### config.mk
export PLATFORM = asap7
export DESIGN_NAME = shift_unit_flat
export DESIGN_NICKNAME = d
export VERILOG_FILES = /design/src/rtl/shift_seq_ctrl_pkg.sv /design/src/rtl/shift_seq_ctrl_if.sv /design/src/rtl/shift_reg.sv /design/src/rtl/shift_unit.sv /design/src/rtl/shift_seq_ctrl.sv /design/src/flat_wrapper.sv
export SDC_FILE = /design/constraint.sdc
export NUM_CORES = 1
export LEC_CHECK = 0
export BUFFER_PORTS_ARGS = -buffer_cell BUFx2_ASAP7_75t_R
export CELL_PAD_IN_SITES_DETAIL_PLACEMENT = 0
export CELL_PAD_IN_SITES_GLOBAL_PLACEMENT = 1
export CORE_MARGIN = 2
export CORE_UTILIZATION = 31
export CORNER = TC
export CTS_CLUSTER_DIAMETER = 40
export CTS_CLUSTER_SIZE = 40
export DETAILED_ROUTE_END_ITERATION = 10
export PLACE_DENSITY = 0.6
export SLEW_MARGIN = 15
export SYNTH_ARGS = -nofsm -noshare
export SYNTH_HDL_FRONTEND = slang
export SYNTH_HIERARCHICAL = 1
export SYNTH_MINIMUM_KEEP_SIZE = 0
export SYNTH_SLANG_ARGS = --single-unit
### constraint.sdc
# times in ps, capacitances in fF
create_clock -name clk -period 375 [get_ports clk]
set_input_delay 37.5 -clock clk [delete_from_list [all_inputs] [get_ports clk]]
set_output_delay 37.5 -clock clk [all_outputs]
set_load 10 [all_outputs]
### src/rtl/shift_seq_ctrl_pkg.sv
// Shared encodings for the shift sequencer and the universal shift register it drives.
package shift_seq_ctrl_pkg;

   localparam logic [1:0] S_HOLD = 2'd0;
   localparam logic [1:0] S_SHR  = 2'd1;
   localparam logic [1:0] S_SHL  = 2'd2;
   localparam logic [1:0] S_LOAD = 2'd3;

   localparam logic [1:0] F_ZERO  = 2'd0;
   localparam logic [1:0] F_ONE   = 2'd1;
   localparam logic [1:0] F_ROT   = 2'd2;
   localparam logic [1:0] F_ARITH = 2'd3;

   typedef enum logic [2:0] {
      ST_IDLE,
      ST_LOAD,
      ST_SHIFT,
      ST_CAPT,
      ST_DONE
   } state_t;

endpackage

### src/rtl/shift_seq_ctrl_if.sv
// Command/result handshake between a requesting datapath and the shift sequencer.
interface shift_seq_ctrl_if #(
   parameter int W  = 8,
   parameter int AW = $clog2(W) + 1
);
   logic          start;
   logic          dir;
   logic [1:0]    fill;
   logic [AW-1:0] amt;
   logic [W-1:0]  data_in;
   logic          busy;
   logic          done;
   logic [W-1:0]  result;

   modport master (
      output start, dir, fill, amt, data_in,
      input  busy, done, result
   );

   modport slave (
      input  start, dir, fill, amt, data_in,
      output busy, done, result
   );
endinterface

### src/rtl/shift_reg.sv
// Four-mode universal shift register: hold, shift right, shift left, parallel load.
module shift_reg
   import shift_seq_ctrl_pkg::*;
#(
   parameter int W = 8
) (
   input  logic         clk,
   input  logic         clr_n,
   input  logic [1:0]   s,
   input  logic [W-1:0] din,
   input  logic         srsi,
   input  logic         slsi,
   output logic [W-1:0] dout
);

   always_ff @(posedge clk or negedge clr_n) begin
      if (!clr_n) begin
         dout <= '0;
      end else begin
         unique case (s)
            S_SHR:   dout <= {srsi, dout[W-1:1]};
            S_SHL:   dout <= {dout[W-2:0], slsi};
            S_LOAD:  dout <= din;
            default: dout <= dout;
         endcase
      end
   end

endmodule

### src/rtl/shift_unit.sv
// Integration wrapper: sequencer plus the shift register whose control pins it owns.
module shift_unit
   import shift_seq_ctrl_pkg::*;
#(
   parameter int W  = 8,
   parameter int AW = $clog2(W) + 1
) (
   input  logic             clk,
   input  logic             clr,
   shift_seq_ctrl_if.slave  cmd
);

   logic [1:0]   sh_s;
   logic [W-1:0] sh_din;
   logic [W-1:0] sh_dout;
   logic         sh_srsi;
   logic         sh_slsi;
   logic         clr_n;

   assign clr_n = ~clr;

   shift_seq_ctrl #(.W(W), .AW(AW)) u_ctrl (
      .clk     (clk),
      .clr     (clr),
      .cmd     (cmd),
      .sh_dout (sh_dout),
      .sh_s    (sh_s),
      .sh_din  (sh_din),
      .sh_srsi (sh_srsi),
      .sh_slsi (sh_slsi)
   );

   shift_reg #(.W(W)) u_sreg (
      .clk   (clk),
      .clr_n (clr_n),
      .s     (sh_s),
      .din   (sh_din),
      .srsi  (sh_srsi),
      .slsi  (sh_slsi),
      .dout  (sh_dout)
   );

endmodule

### src/rtl/shift_seq_ctrl.sv
// Sequences load / N single-bit shifts / capture on a universal shift register
// to perform one multi-bit shift or rotate per start/done handshake.
module shift_seq_ctrl
   import shift_seq_ctrl_pkg::*;
#(
   parameter int W  = 8,
   parameter int AW = $clog2(W) + 1
) (
   input  logic             clk,
   input  logic             clr,
   shift_seq_ctrl_if.slave  cmd,
   input  logic [W-1:0]     sh_dout,
   output logic [1:0]       sh_s,
   output logic [W-1:0]     sh_din,
   output logic             sh_srsi,
   output logic             sh_slsi
);

   localparam logic [AW-1:0] AMT_MAX = AW'(W);

   state_t        state, state_nxt;
   logic          dir_q;
   logic [1:0]    fill_q;
   logic [AW-1:0] amt_q;
   logic [AW-1:0] cnt;
   logic [W-1:0]  data_q;
   logic [W-1:0]  result_q;
   logic [AW-1:0] amt_eff;
   logic          accept;
   logic          busy_c;
   logic          done_c;

   assign amt_eff = (cmd.amt > AMT_MAX) ? AMT_MAX : cmd.amt;
   assign accept  = (state == ST_IDLE) && cmd.start;

   always_ff @(posedge clk or posedge clr) begin
      if (clr) begin
         state    <= ST_IDLE;
         dir_q    <= 1'b0;
         fill_q   <= F_ZERO;
         amt_q    <= '0;
         cnt      <= '0;
         result_q <= '0;
      end else begin
         state <= state_nxt;
         if (accept) begin
            dir_q  <= cmd.dir;
            fill_q <= cmd.fill;
            amt_q  <= amt_eff;
         end
         if (state == ST_LOAD) begin
            cnt <= amt_q;
         end else if (state == ST_SHIFT) begin
            cnt <= cnt - 1'b1;
         end
         if (state == ST_CAPT) begin
            result_q <= sh_dout;
         end
      end
   end

   // Operand is pure data; it is only observed in LOAD after being latched.
   always_ff @(posedge clk) begin
      if (accept) begin
         data_q <= cmd.data_in;
      end
   end

   always_comb begin
      state_nxt = state;
      sh_s      = S_HOLD;
      sh_din    = '0;
      busy_c    = 1'b0;
      done_c    = 1'b0;
      unique case (state)
         ST_IDLE: begin
            if (cmd.start) state_nxt = ST_LOAD;
         end
         ST_LOAD: begin
            sh_s      = S_LOAD;
            sh_din    = data_q;
            busy_c    = 1'b1;
            state_nxt = (amt_q == '0) ? ST_CAPT : ST_SHIFT;
         end
         ST_SHIFT: begin
            sh_s   = dir_q ? S_SHL : S_SHR;
            busy_c = 1'b1;
            if (cnt == AW'(1)) state_nxt = ST_CAPT;
         end
         ST_CAPT: begin
            busy_c    = 1'b1;
            state_nxt = ST_DONE;
         end
         ST_DONE: begin
            done_c    = 1'b1;
            state_nxt = ST_IDLE;
         end
         default: state_nxt = ST_IDLE;
      endcase
   end

   // Arithmetic fill only has meaning for right shifts; on a left shift it behaves as zero fill.
   always_comb begin
      sh_srsi = 1'b0;
      sh_slsi = 1'b0;
      if (!dir_q) begin
         unique case (fill_q)
            F_ONE:   sh_srsi = 1'b1;
            F_ROT:   sh_srsi = sh_dout[0];
            F_ARITH: sh_srsi = sh_dout[W-1];
            default: sh_srsi = 1'b0;
         endcase
      end else begin
         unique case (fill_q)
            F_ONE:   sh_slsi = 1'b1;
            F_ROT:   sh_slsi = sh_dout[W-1];
            default: sh_slsi = 1'b0;
         endcase
      end
   end

   assign cmd.busy   = busy_c;
   assign cmd.done   = done_c;
   assign cmd.result = result_q;

endmodule

### src/flat_wrapper.sv
// flat-port wrapper written by rule: the top's interface ports become plain ports
module shift_unit_flat import shift_seq_ctrl_pkg::*;
#(
   parameter int W  = 8,
   parameter int AW = $clog2(W) + 1
)
  (clk, clr, cmd_start, cmd_dir, cmd_fill, cmd_amt, cmd_data_in, cmd_busy, cmd_done, cmd_result);
  shift_seq_ctrl_if #(.W(W), .AW(AW)) cmd_i ();
  input  logic clk;
  input  logic clr;
  input wire logic [$bits(cmd_i.start)-1:0] cmd_start;
  input wire logic [$bits(cmd_i.dir)-1:0] cmd_dir;
  input wire logic [$bits(cmd_i.fill)-1:0] cmd_fill;
  input wire logic [$bits(cmd_i.amt)-1:0] cmd_amt;
  input wire logic [$bits(cmd_i.data_in)-1:0] cmd_data_in;
  output wire logic [$bits(cmd_i.busy)-1:0] cmd_busy;
  output wire logic [$bits(cmd_i.done)-1:0] cmd_done;
  output wire logic [$bits(cmd_i.result)-1:0] cmd_result;
  assign cmd_i.start = cmd_start;
  assign cmd_i.dir = cmd_dir;
  assign cmd_i.fill = cmd_fill;
  assign cmd_i.amt = cmd_amt;
  assign cmd_i.data_in = cmd_data_in;
  assign cmd_busy = cmd_i.busy;
  assign cmd_done = cmd_i.done;
  assign cmd_result = cmd_i.result;
  shift_unit #(.W(W), .AW(AW)) u_core (.clk(clk), .clr(clr), .cmd(cmd_i));
endmodule
==> results of run 1 <==
[Yosys cell counts]
| cell type | number |
|---|---|
| AO21x2 | 1 |
| OR2x2 | 5 |
| AO211x2 | 1 |
| AND4x1 | 4 |
| INVx3 | 1 |
| BUFx6f | 3 |
| AND4x2 | 1 |
| INVx4 | 1 |
| OR4x1 | 1 |
| NOR2x1 | 25 |
| OR3x1 | 8 |
| BUFx2 | 1 |
| NAND3x1 | 1 |
| AOI21x1 | 4 |
| OA21x2 | 22 |
| AND2x2 | 8 |
| AO222x2 | 2 |
| DFFASRHQNx1 | 30 |
| AO221x1 | 1 |
| INVx1 | 38 |
| AND3x1 | 8 |
| DFFHQNx1 | 8 |
| NAND2x1 | 6 |
| AO21x1 | 25 |
| OA211x2 | 6 |
| BUFx3 | 4 |
| AND2x4 | 2 |
| OR5x1 | 2 |
| TIEHIx1 | 2 |
| BUFx4f | 2 |
[layout make-up]
cell class / instances / share of cell area
sequential: 38 / 0.3806
multi-input combinational: 133 / 0.3607
timing repair buffer: 45 / 0.09312
tap: 70 / 0.05668
inverter: 40 / 0.05061
tie: 30 / 0.03644
clock buffer: 8 / 0.02186
[cells by family (layout without fill, tap and decap cells)]
kind of cell	Yosys count	count (layout)	share of synthesized area
AND/OR/NAND/NOR	71	71	0.2209
AO/OA/AOI/OAI	62	62	0.2165
buffers and inverters	50	93	0.09818
flip-flops	38	38	0.4615
other	2	30	0.002946
[worst max-delay path, delay by kind of cell, from the launching register on]
family,cells,cell delay [ps]
compound gates,2,72
buf+inv,2,59
flops,1,73
simple gates,3,78
[per-stage QoR]
step | hold slack (ps) | instances | total power, µW | util
floorplan | 22.25 | 251 | 697.7 | -
finish | 10.58 | 364 | 810.9 | 0.3921
detailed placement | 45.57 | 343 | 742.7 | 0.3732
global route | 5.724 | 364 | 845.1 | 0.3921
CTS | 0.8972 | 363 | 816.1 | 0.3913
global placement | 45.59 | 343 | 743.0 | 0.3732
[worst paths after layout]
check	startpoint	to	slack [ps]	cells past startpoint
worst max-delay path	u_core/u_ctrl/state[1]$_DFFE_PP0P_	u_core/u_sreg/dout[3]$_DFFE_PN0P_	71	7
worst min register to register	u_core/u_ctrl/data_q[3]$_DFFE_PP_	u_core/u_ctrl/data_q[3]$_DFFE_PP_	73	2
max in group asynchronous	clr	u_core/u_ctrl/dir_q$_DFFE_PP0P_	294	3
min in group asynchronous	clr	u_core/u_sreg/dout[7]$_DFFE_PN0P_	14	4
worst min-delay path	cmd_amt[2]	u_core/u_ctrl/amt_q[2]$_DFFE_PP0P_	11	3
worst max register to register	u_core/u_ctrl/state[1]$_DFFE_PP0P_	u_core/u_sreg/dout[3]$_DFFE_PN0P_	71	7
[report_power, final]
group | internal (µW) | switching [µW] | total (µW) | leakage (µW)
Sequential | 217 | 43.3 | 261 | 0.00716
Clock | 34.2 | 38.7 | 72.9 | 0.000904
Combinational | 216 | 261 | 477 | 0.0155
Total | 468 | 343 | 811 | 0.0236
[flip-flops by register name, indices dropped and copies added (netlist names)]
| signal | cells |
|---|---|
| u_core/u_ctrl/amt_q | 4 |
| u_core/u_sreg/dout | 8 |
| u_core/u_ctrl/cmd.result | 8 |
| u_core/u_ctrl/fill_q | 2 |
| u_core/u_ctrl/state | 3 |
| u_core/u_ctrl/cnt | 4 |
| u_core/u_ctrl/data_q | 8 |
| u_core/u_ctrl/dir_q | 1 |
[repair_timing]
| item | CTS | global route |
|---|---|---|
| hold buffers | 12 | 1 |
| endpoints found under the setup margin | 0 | 0 |
| resized for setup | 0 | 0 |
| hold endpoints to repair | 18 | 1 |
[metal layers]
| layer | vias up | share of wire | track usage |
|---|---|---|---|
| M1 | 838 | - | - |
| M2 | 1078 | 0.47 | 0.08656 |
| M3 | 100 | 0.41 | 0.06072 |
| M4 | 14 | 0.085 | 0.01435 |
| M5 | 0 | 0.027 | 0.01175 |
| M6 | 0 | 0 | 0 |
| M7 | - | 0 | 0 |
==> impl_metrics.py, run 1 <==
metrics = {
    "floorplanning": {
        "row_count": 35,
        "core_area_um2": 91.85,
        "die_h_um": 13.79,
        "io_pins": 28,
        "die_area_um2": 190.1,
        "die_x_um": 13.79,
        "initial_utilization": 0.3233,
    },
    "worst_setup_path": {
        "cp_max_fo": 9,
        "critPathRequiredTime_ps": 410,
        "worstSetupPathType": "flop to flop",
        "cp_cell_sequence": "INVx1, AND3x1, AO21x1, BUFx3, AND2x2, OR3x1, OA21x2",
        "max_stage_delay_ps": 73,
        "worst_ep_arrival_time_ps": 339,
        "start_kind": "flop",
        "crit_path_end_kind": "flop",
        "critPathSlowestCell": "DFFASRHQNx1",
    },
    "sta": {
        "setup_violations": 0,
        "fin_setup_tns_ps": 0,
        "timing.final.crit_period_ps": 304.4,
        "clock_skew_ps": 6.196,
        "drv_slew": 0,
        "slew_headroom": 0.4030,
        "rsz0062_at_grt": "no",
        "hold_violations": 0,
        "timing.final.ws_setup_ps": 70.63,
        "max_freq_mhz": 3286,
        "tightestPinTransition_ps": 191.0,
        "period_share": 0.8116,
    },
    "clocking": {
        "cts_tree": "done",
        "clock_latency_ps": 53,
        "cts_sinks": 38,
        "cts_setup_buffers": 0,
        "cts_root_buf": "BUFx2",
        "htree_levels": 2,
        "cts.clk_slew.worst_paths_ps": 35,
        "clockBufferDepth": 2,
        "cts_buffers": 5,
    },
    "logic_synthesis": {
        "ys_types": 30,
        "netlist_instances": 223,
        "synth_largest_area_cell": "DFFASRHQNx1",
        "synthesis.area_um2": 29.70,
        "synth_top_area_frac": 0.3829,
        "ys_ff_latch": 38,
        "avgSynthCellArea_um2": 0.1332,
        "yosys_warnings": 35,
        "netlist_top_cells_area": "DFFASRHQNx1 (38%), DFFHQNx1 (7.9%), OA21x2 (7.6%), AO21x1 (7.4%), NOR2x1 (7.4%)",
        "yosysSeqAreaShare": 0.4615,
    },
    "cells_and_area": {
        "fillCellCount": 517,
        "multiInputGateArea_um2": 12.99,
        "final_cell_area_um2": 36.01,
        "antenna_cells": 0,
        "drive_above_1_share": 0.3503,
        "area_growth_pct": 21.26,
        "mostFrequentLayoutCells": "BUFx2 (45), INVx1 (38), DFFASRHQNx1 (30), TIEHIx1 (30)",
        "layout_commonest_cell": "BUFx2",
        "regArea_um2": 13.71,
        "num-nets-final": 311,
    },
    "global_route": {
        "track_usage": 0.03526,
        "grt_remaining_overflow": 0,
        "grt_max_degree": 26,
        "grt_first_pass_wirelength_um": 898,
        "grt_pass1_vias": 1796,
    },
    "placed_design": {
        "dp.final_hpwl_um": 430.5,
        "dpl_cell_area_um2": 34.28,
        "place.gp.congestion": 0.5561,
        "portBuffers": 27,
        "place_ws_ps": 75.31,
    },
    "detailed_routing": {
        "ant_nets": 0,
        "dr_total_vias": 2030,
        "drt_iter0_drc": 50,
        "wl_m2_um": 261,
        "wl_m4_um": 47,
        "vias_per_cell": 5.577,
        "wirelength_um": 550,
        "m3_length_um": 225,
        "drc": 0,
        "first_pass_iters": 6,
        "avgRoutedWirePerCell_um": 1.511,
    },
    "flow_run": {
        "drv_cap": 0,
    },
    "power_and_ir_drop": {
        "peakVddDrop_v": 0.004980,
        "leakage_uw": 0.02361,
        "powerDensity_mw_per_mm2": 22520,
    },
    "run_status": {
        "outcome": "finished clean",
    },
    "hold_path": {
        "hp-class": "input pin to flop",
    },
}
Note: power is estimated with default switching activity, not from simulation.
==> run 2, diff against run 1 <==
--- a/config.mk
+++ b/config.mk
@@ -14,7 +14,7 @@
 export CTS_CLUSTER_DIAMETER = 40
 export CTS_CLUSTER_SIZE = 40
 export DETAILED_ROUTE_END_ITERATION = 10
-export PLACE_DENSITY = 0.6
+export PLACE_DENSITY = 0.62
 export SLEW_MARGIN = 15
 export SYNTH_ARGS = -nofsm -noshare
 export SYNTH_HDL_FRONTEND = slang
==> constraint.sdc (replaced) <==
# times in ps, capacitances in fF
create_clock -name clk -period 260 [get_ports clk]
set_input_delay 26 -clock clk [delete_from_list [all_inputs] [get_ports clk]]
set_output_delay 26 -clock clk [all_outputs]
set_load 10 [all_outputs]
==> run 2 against run 1 <==
Via count up 4.5%. Count of clock-buffer cells in the layout down 1. Total power up 62%. Clock skew down 0.10 ps. The run now ends with negative setup slack unresolved. Critical path depth up 1. Register-to-register slack worse by 75 ps. Utilization up 3.9 points. Largest cell class unchanged. Combinational power up 73%. Cell count up 8.5%. Routed wire length up 6.4%. Non-clock buffer count up 31. Fmax up 15%.
==> impl_metrics.py, run 2 (synthesis results as in run 1) <==
metrics = {
    "floorplanning": {
        "row_count": 35,
        "die_area_um2": 190.1,
        "io_pins": 28,
        "initial_utilization": 0.3233,
        "core_area_um2": 91.85,
        "die_h_um": 13.79,
        "die_x_um": 13.79,
    },
    "cells_and_area": {
        "fillCellCount": 517,
        "drive_above_1_share": 0.4431,
        "area_growth_pct": 33.34,
        "stdcell_count": 395,
        "antenna_cells": 0,
        "layout_commonest_cell": "BUFx2",
        "mostFrequentLayoutCells": "BUFx2 (53), INVx1 (35), DFFASRHQNx1 (30), TIEHIx1 (30), AO21x1 (23)",
        "final_cell_area_um2": 39.60,
        "num-nets-final": 342,
    },
    "detailed_routing": {
        "ant_nets": 0,
        "first_pass_iters": 3,
        "drt_iter0_drc": 63,
        "vias_per_cell": 5.372,
        "wirelength_um": 585,
        "drc": 0,
        "dr_total_vias": 2122,
        "avgRoutedWirePerCell_um": 1.481,
    },
    "sta": {
        "fin_setup_tns_ps": -15.88,
        "drv_slew": 0,
        "timing.final.crit_period_ps": 264.9,
        "setup_violations": 8,
        "max_freq_mhz": 3776,
        "timing.final.ws_setup_ps": -4.851,
        "hold_violations": 0,
        "rsz0062_at_grt": "yes",
        "worst_hold_slack_ps": 4.198,
        "slew_headroom": 0.4010,
        "period_share": 1.019,
        "tightestPinTransition_ps": 191.7,
        "clock_skew_ps": 6.095,
    },
    "worst_setup_path": {
        "worst_ep_arrival_time_ps": 301,
        "critPathSlowestCell": "DFFASRHQNx1",
        "worstSetupPathType": "flop to flop",
        "rr_worst_depth": 8,
        "critPathRequiredTime_ps": 296,
        "cp_cell_sequence": "BUFx3, INVx2, AND3x4, AO21x2, BUFx6f, NAND2x1, OA211x2, AOI21x1",
        "max_stage_delay_ps": 72,
        "crit_path_end_kind": "flop",
        "r2r_setup_slack_ps": -5,
        "r2r-start": "u_core/u_ctrl/state[1]$_DFFE_PP0P_",
        "worstReg2RegEnd": "u_core/u_sreg/dout[0]$_DFFE_PN0P_",
        "start_kind": "flop",
        "cp_max_fo": 7,
    },
    "clocking": {
        "cts_root_buf": "BUFx2",
        "cts_tree": "done",
        "clock_latency_ps": 54,
        "cts.clk_slew.worst_paths_ps": 36,
        "clockBufferDepth": 2,
        "htree_levels": 2,
        "cts_buffers": 5,
        "cts_sinks": 38,
    },
    "placed_design": {
        "dp.final_hpwl_um": 449.6,
        "dpl_cell_area_um2": 35.56,
        "dp.cells": 354,
        "portBuffers": 27,
        "place.gp.congestion": 0.5608,
        "place_ws_ps": -2.492,
    },
    "flow_run": {
        "drv_cap": 0,
    },
    "power_and_ir_drop": {
        "powerDensity_mw_per_mm2": 33110,
        "leakage_uw": 0.02872,
        "peakVddDrop_v": 0.007265,
    },
    "hold_path": {
        "min_path_cells": 3,
        "min_from": "cmd_data_in[5]",
        "hp-class": "input pin to flop",
        "hold_end": "u_core/u_ctrl/data_q[5]$_DFFE_PP_",
    },
    "run_status": {
        "violations": "negative setup slack",
        "outcome": "finished with violations",
    },
    "global_route": {
        "grt_first_pass_wirelength_um": 943,
        "grt_remaining_overflow": 0,
        "grt_max_degree": 23,
        "grt_pass1_vias": 1954,
        "track_usage": 0.03717,
    },
}
[run 2: cell count changes in the layout (fill, tap and decap cells not counted), sizes merged]
cell / delta
BUF: +30
INV: +1
[run 2: per-stage QoR]
stage | power (µW) | util
2_1_floorplan | 1017 | -
3_3_place_gp | 1129 | 0.3871
3_5_place_dp | 1131 | 0.3871
4_1_cts | 1272 | 0.4154
5_1_grt | 1364 | 0.4311
6_report | 1311 | 0.4311
[run 2: critical path, delay by kind of cell (launching register included)]
kind	cells	cell delay (ps)
buffers and inverters	3	60
flip-flops	1	72
AO/OA/AOI/OAI	3	80
AND/OR/NAND/NOR	2	36
[run 2: worst max path at each step]
stage / startpoint / depth (start not counted) / end / slack (ps)
floorplan: u_core/u_ctrl/state[1]$_DFFE_PP0P_ / 8 / u_core/u_sreg/dout[0]$_DFFE_PN0P_ / 1
finish: u_core/u_ctrl/state[1]$_DFFE_PP0P_ / 8 / u_core/u_sreg/dout[0]$_DFFE_PN0P_ / -5
CTS: u_core/u_ctrl/state[1]$_DFFE_PP0P_ / 8 / u_core/u_sreg/dout[0]$_DFFE_PN0P_ / -2
global route: u_core/u_ctrl/state[1]$_DFFE_PP0P_ / 8 / u_core/u_sreg/dout[7]$_DFFE_PN0P_ / -11
detailed placement: u_core/u_ctrl/state[1]$_DFFE_PP0P_ / 6 / u_core/u_sreg/dout[7]$_DFFE_PN0P_ / -2
global placement: u_core/u_ctrl/state[1]$_DFFE_PP0P_ / 6 / u_core/u_sreg/dout[7]$_DFFE_PN0P_ / 2
[run 2: repair_timing]
item	CTS	global route
setup buffers	4	6
setup endpoints to repair	10	10
gates resized for setup	8	9
hold buffers	16	7
endpoints found under the hold margin	22	12
pin swaps	1	5
[run 2: cell type report]
class	instances	area (µm²)	area share
Tap cell	70	2.041	0.05155
Clock inverter	1	0.08748	0.002209
Tie cell	30	1.312	0.03314
Inverter	40	1.866	0.04713
Sequential cell	38	13.71	0.3461
Clock buffer	7	0.7436	0.01878
Multi-Input combinational cell	133	13.43	0.3391
Timing Repair Buffer	76	6.415	0.1620
[run 2: layer usage]
layer	share of wire	global-route usage	vias to the layer above	wire (µm)
M7	0	0	-	0
M6	0	0	0	0
M5	0.029	0.01405	0	17
M4	0.072	0.01456	13	42
M3	0.44	0.06601	76	260
M2	0.45	0.08775	1133	264
M1	-	-	900	-
[run 2: report_power, final]
part           internal [µW]  switching (µW)
clock                   50.4            59.0
sequential               313            64.8
combinational            413             411
total                    777             535
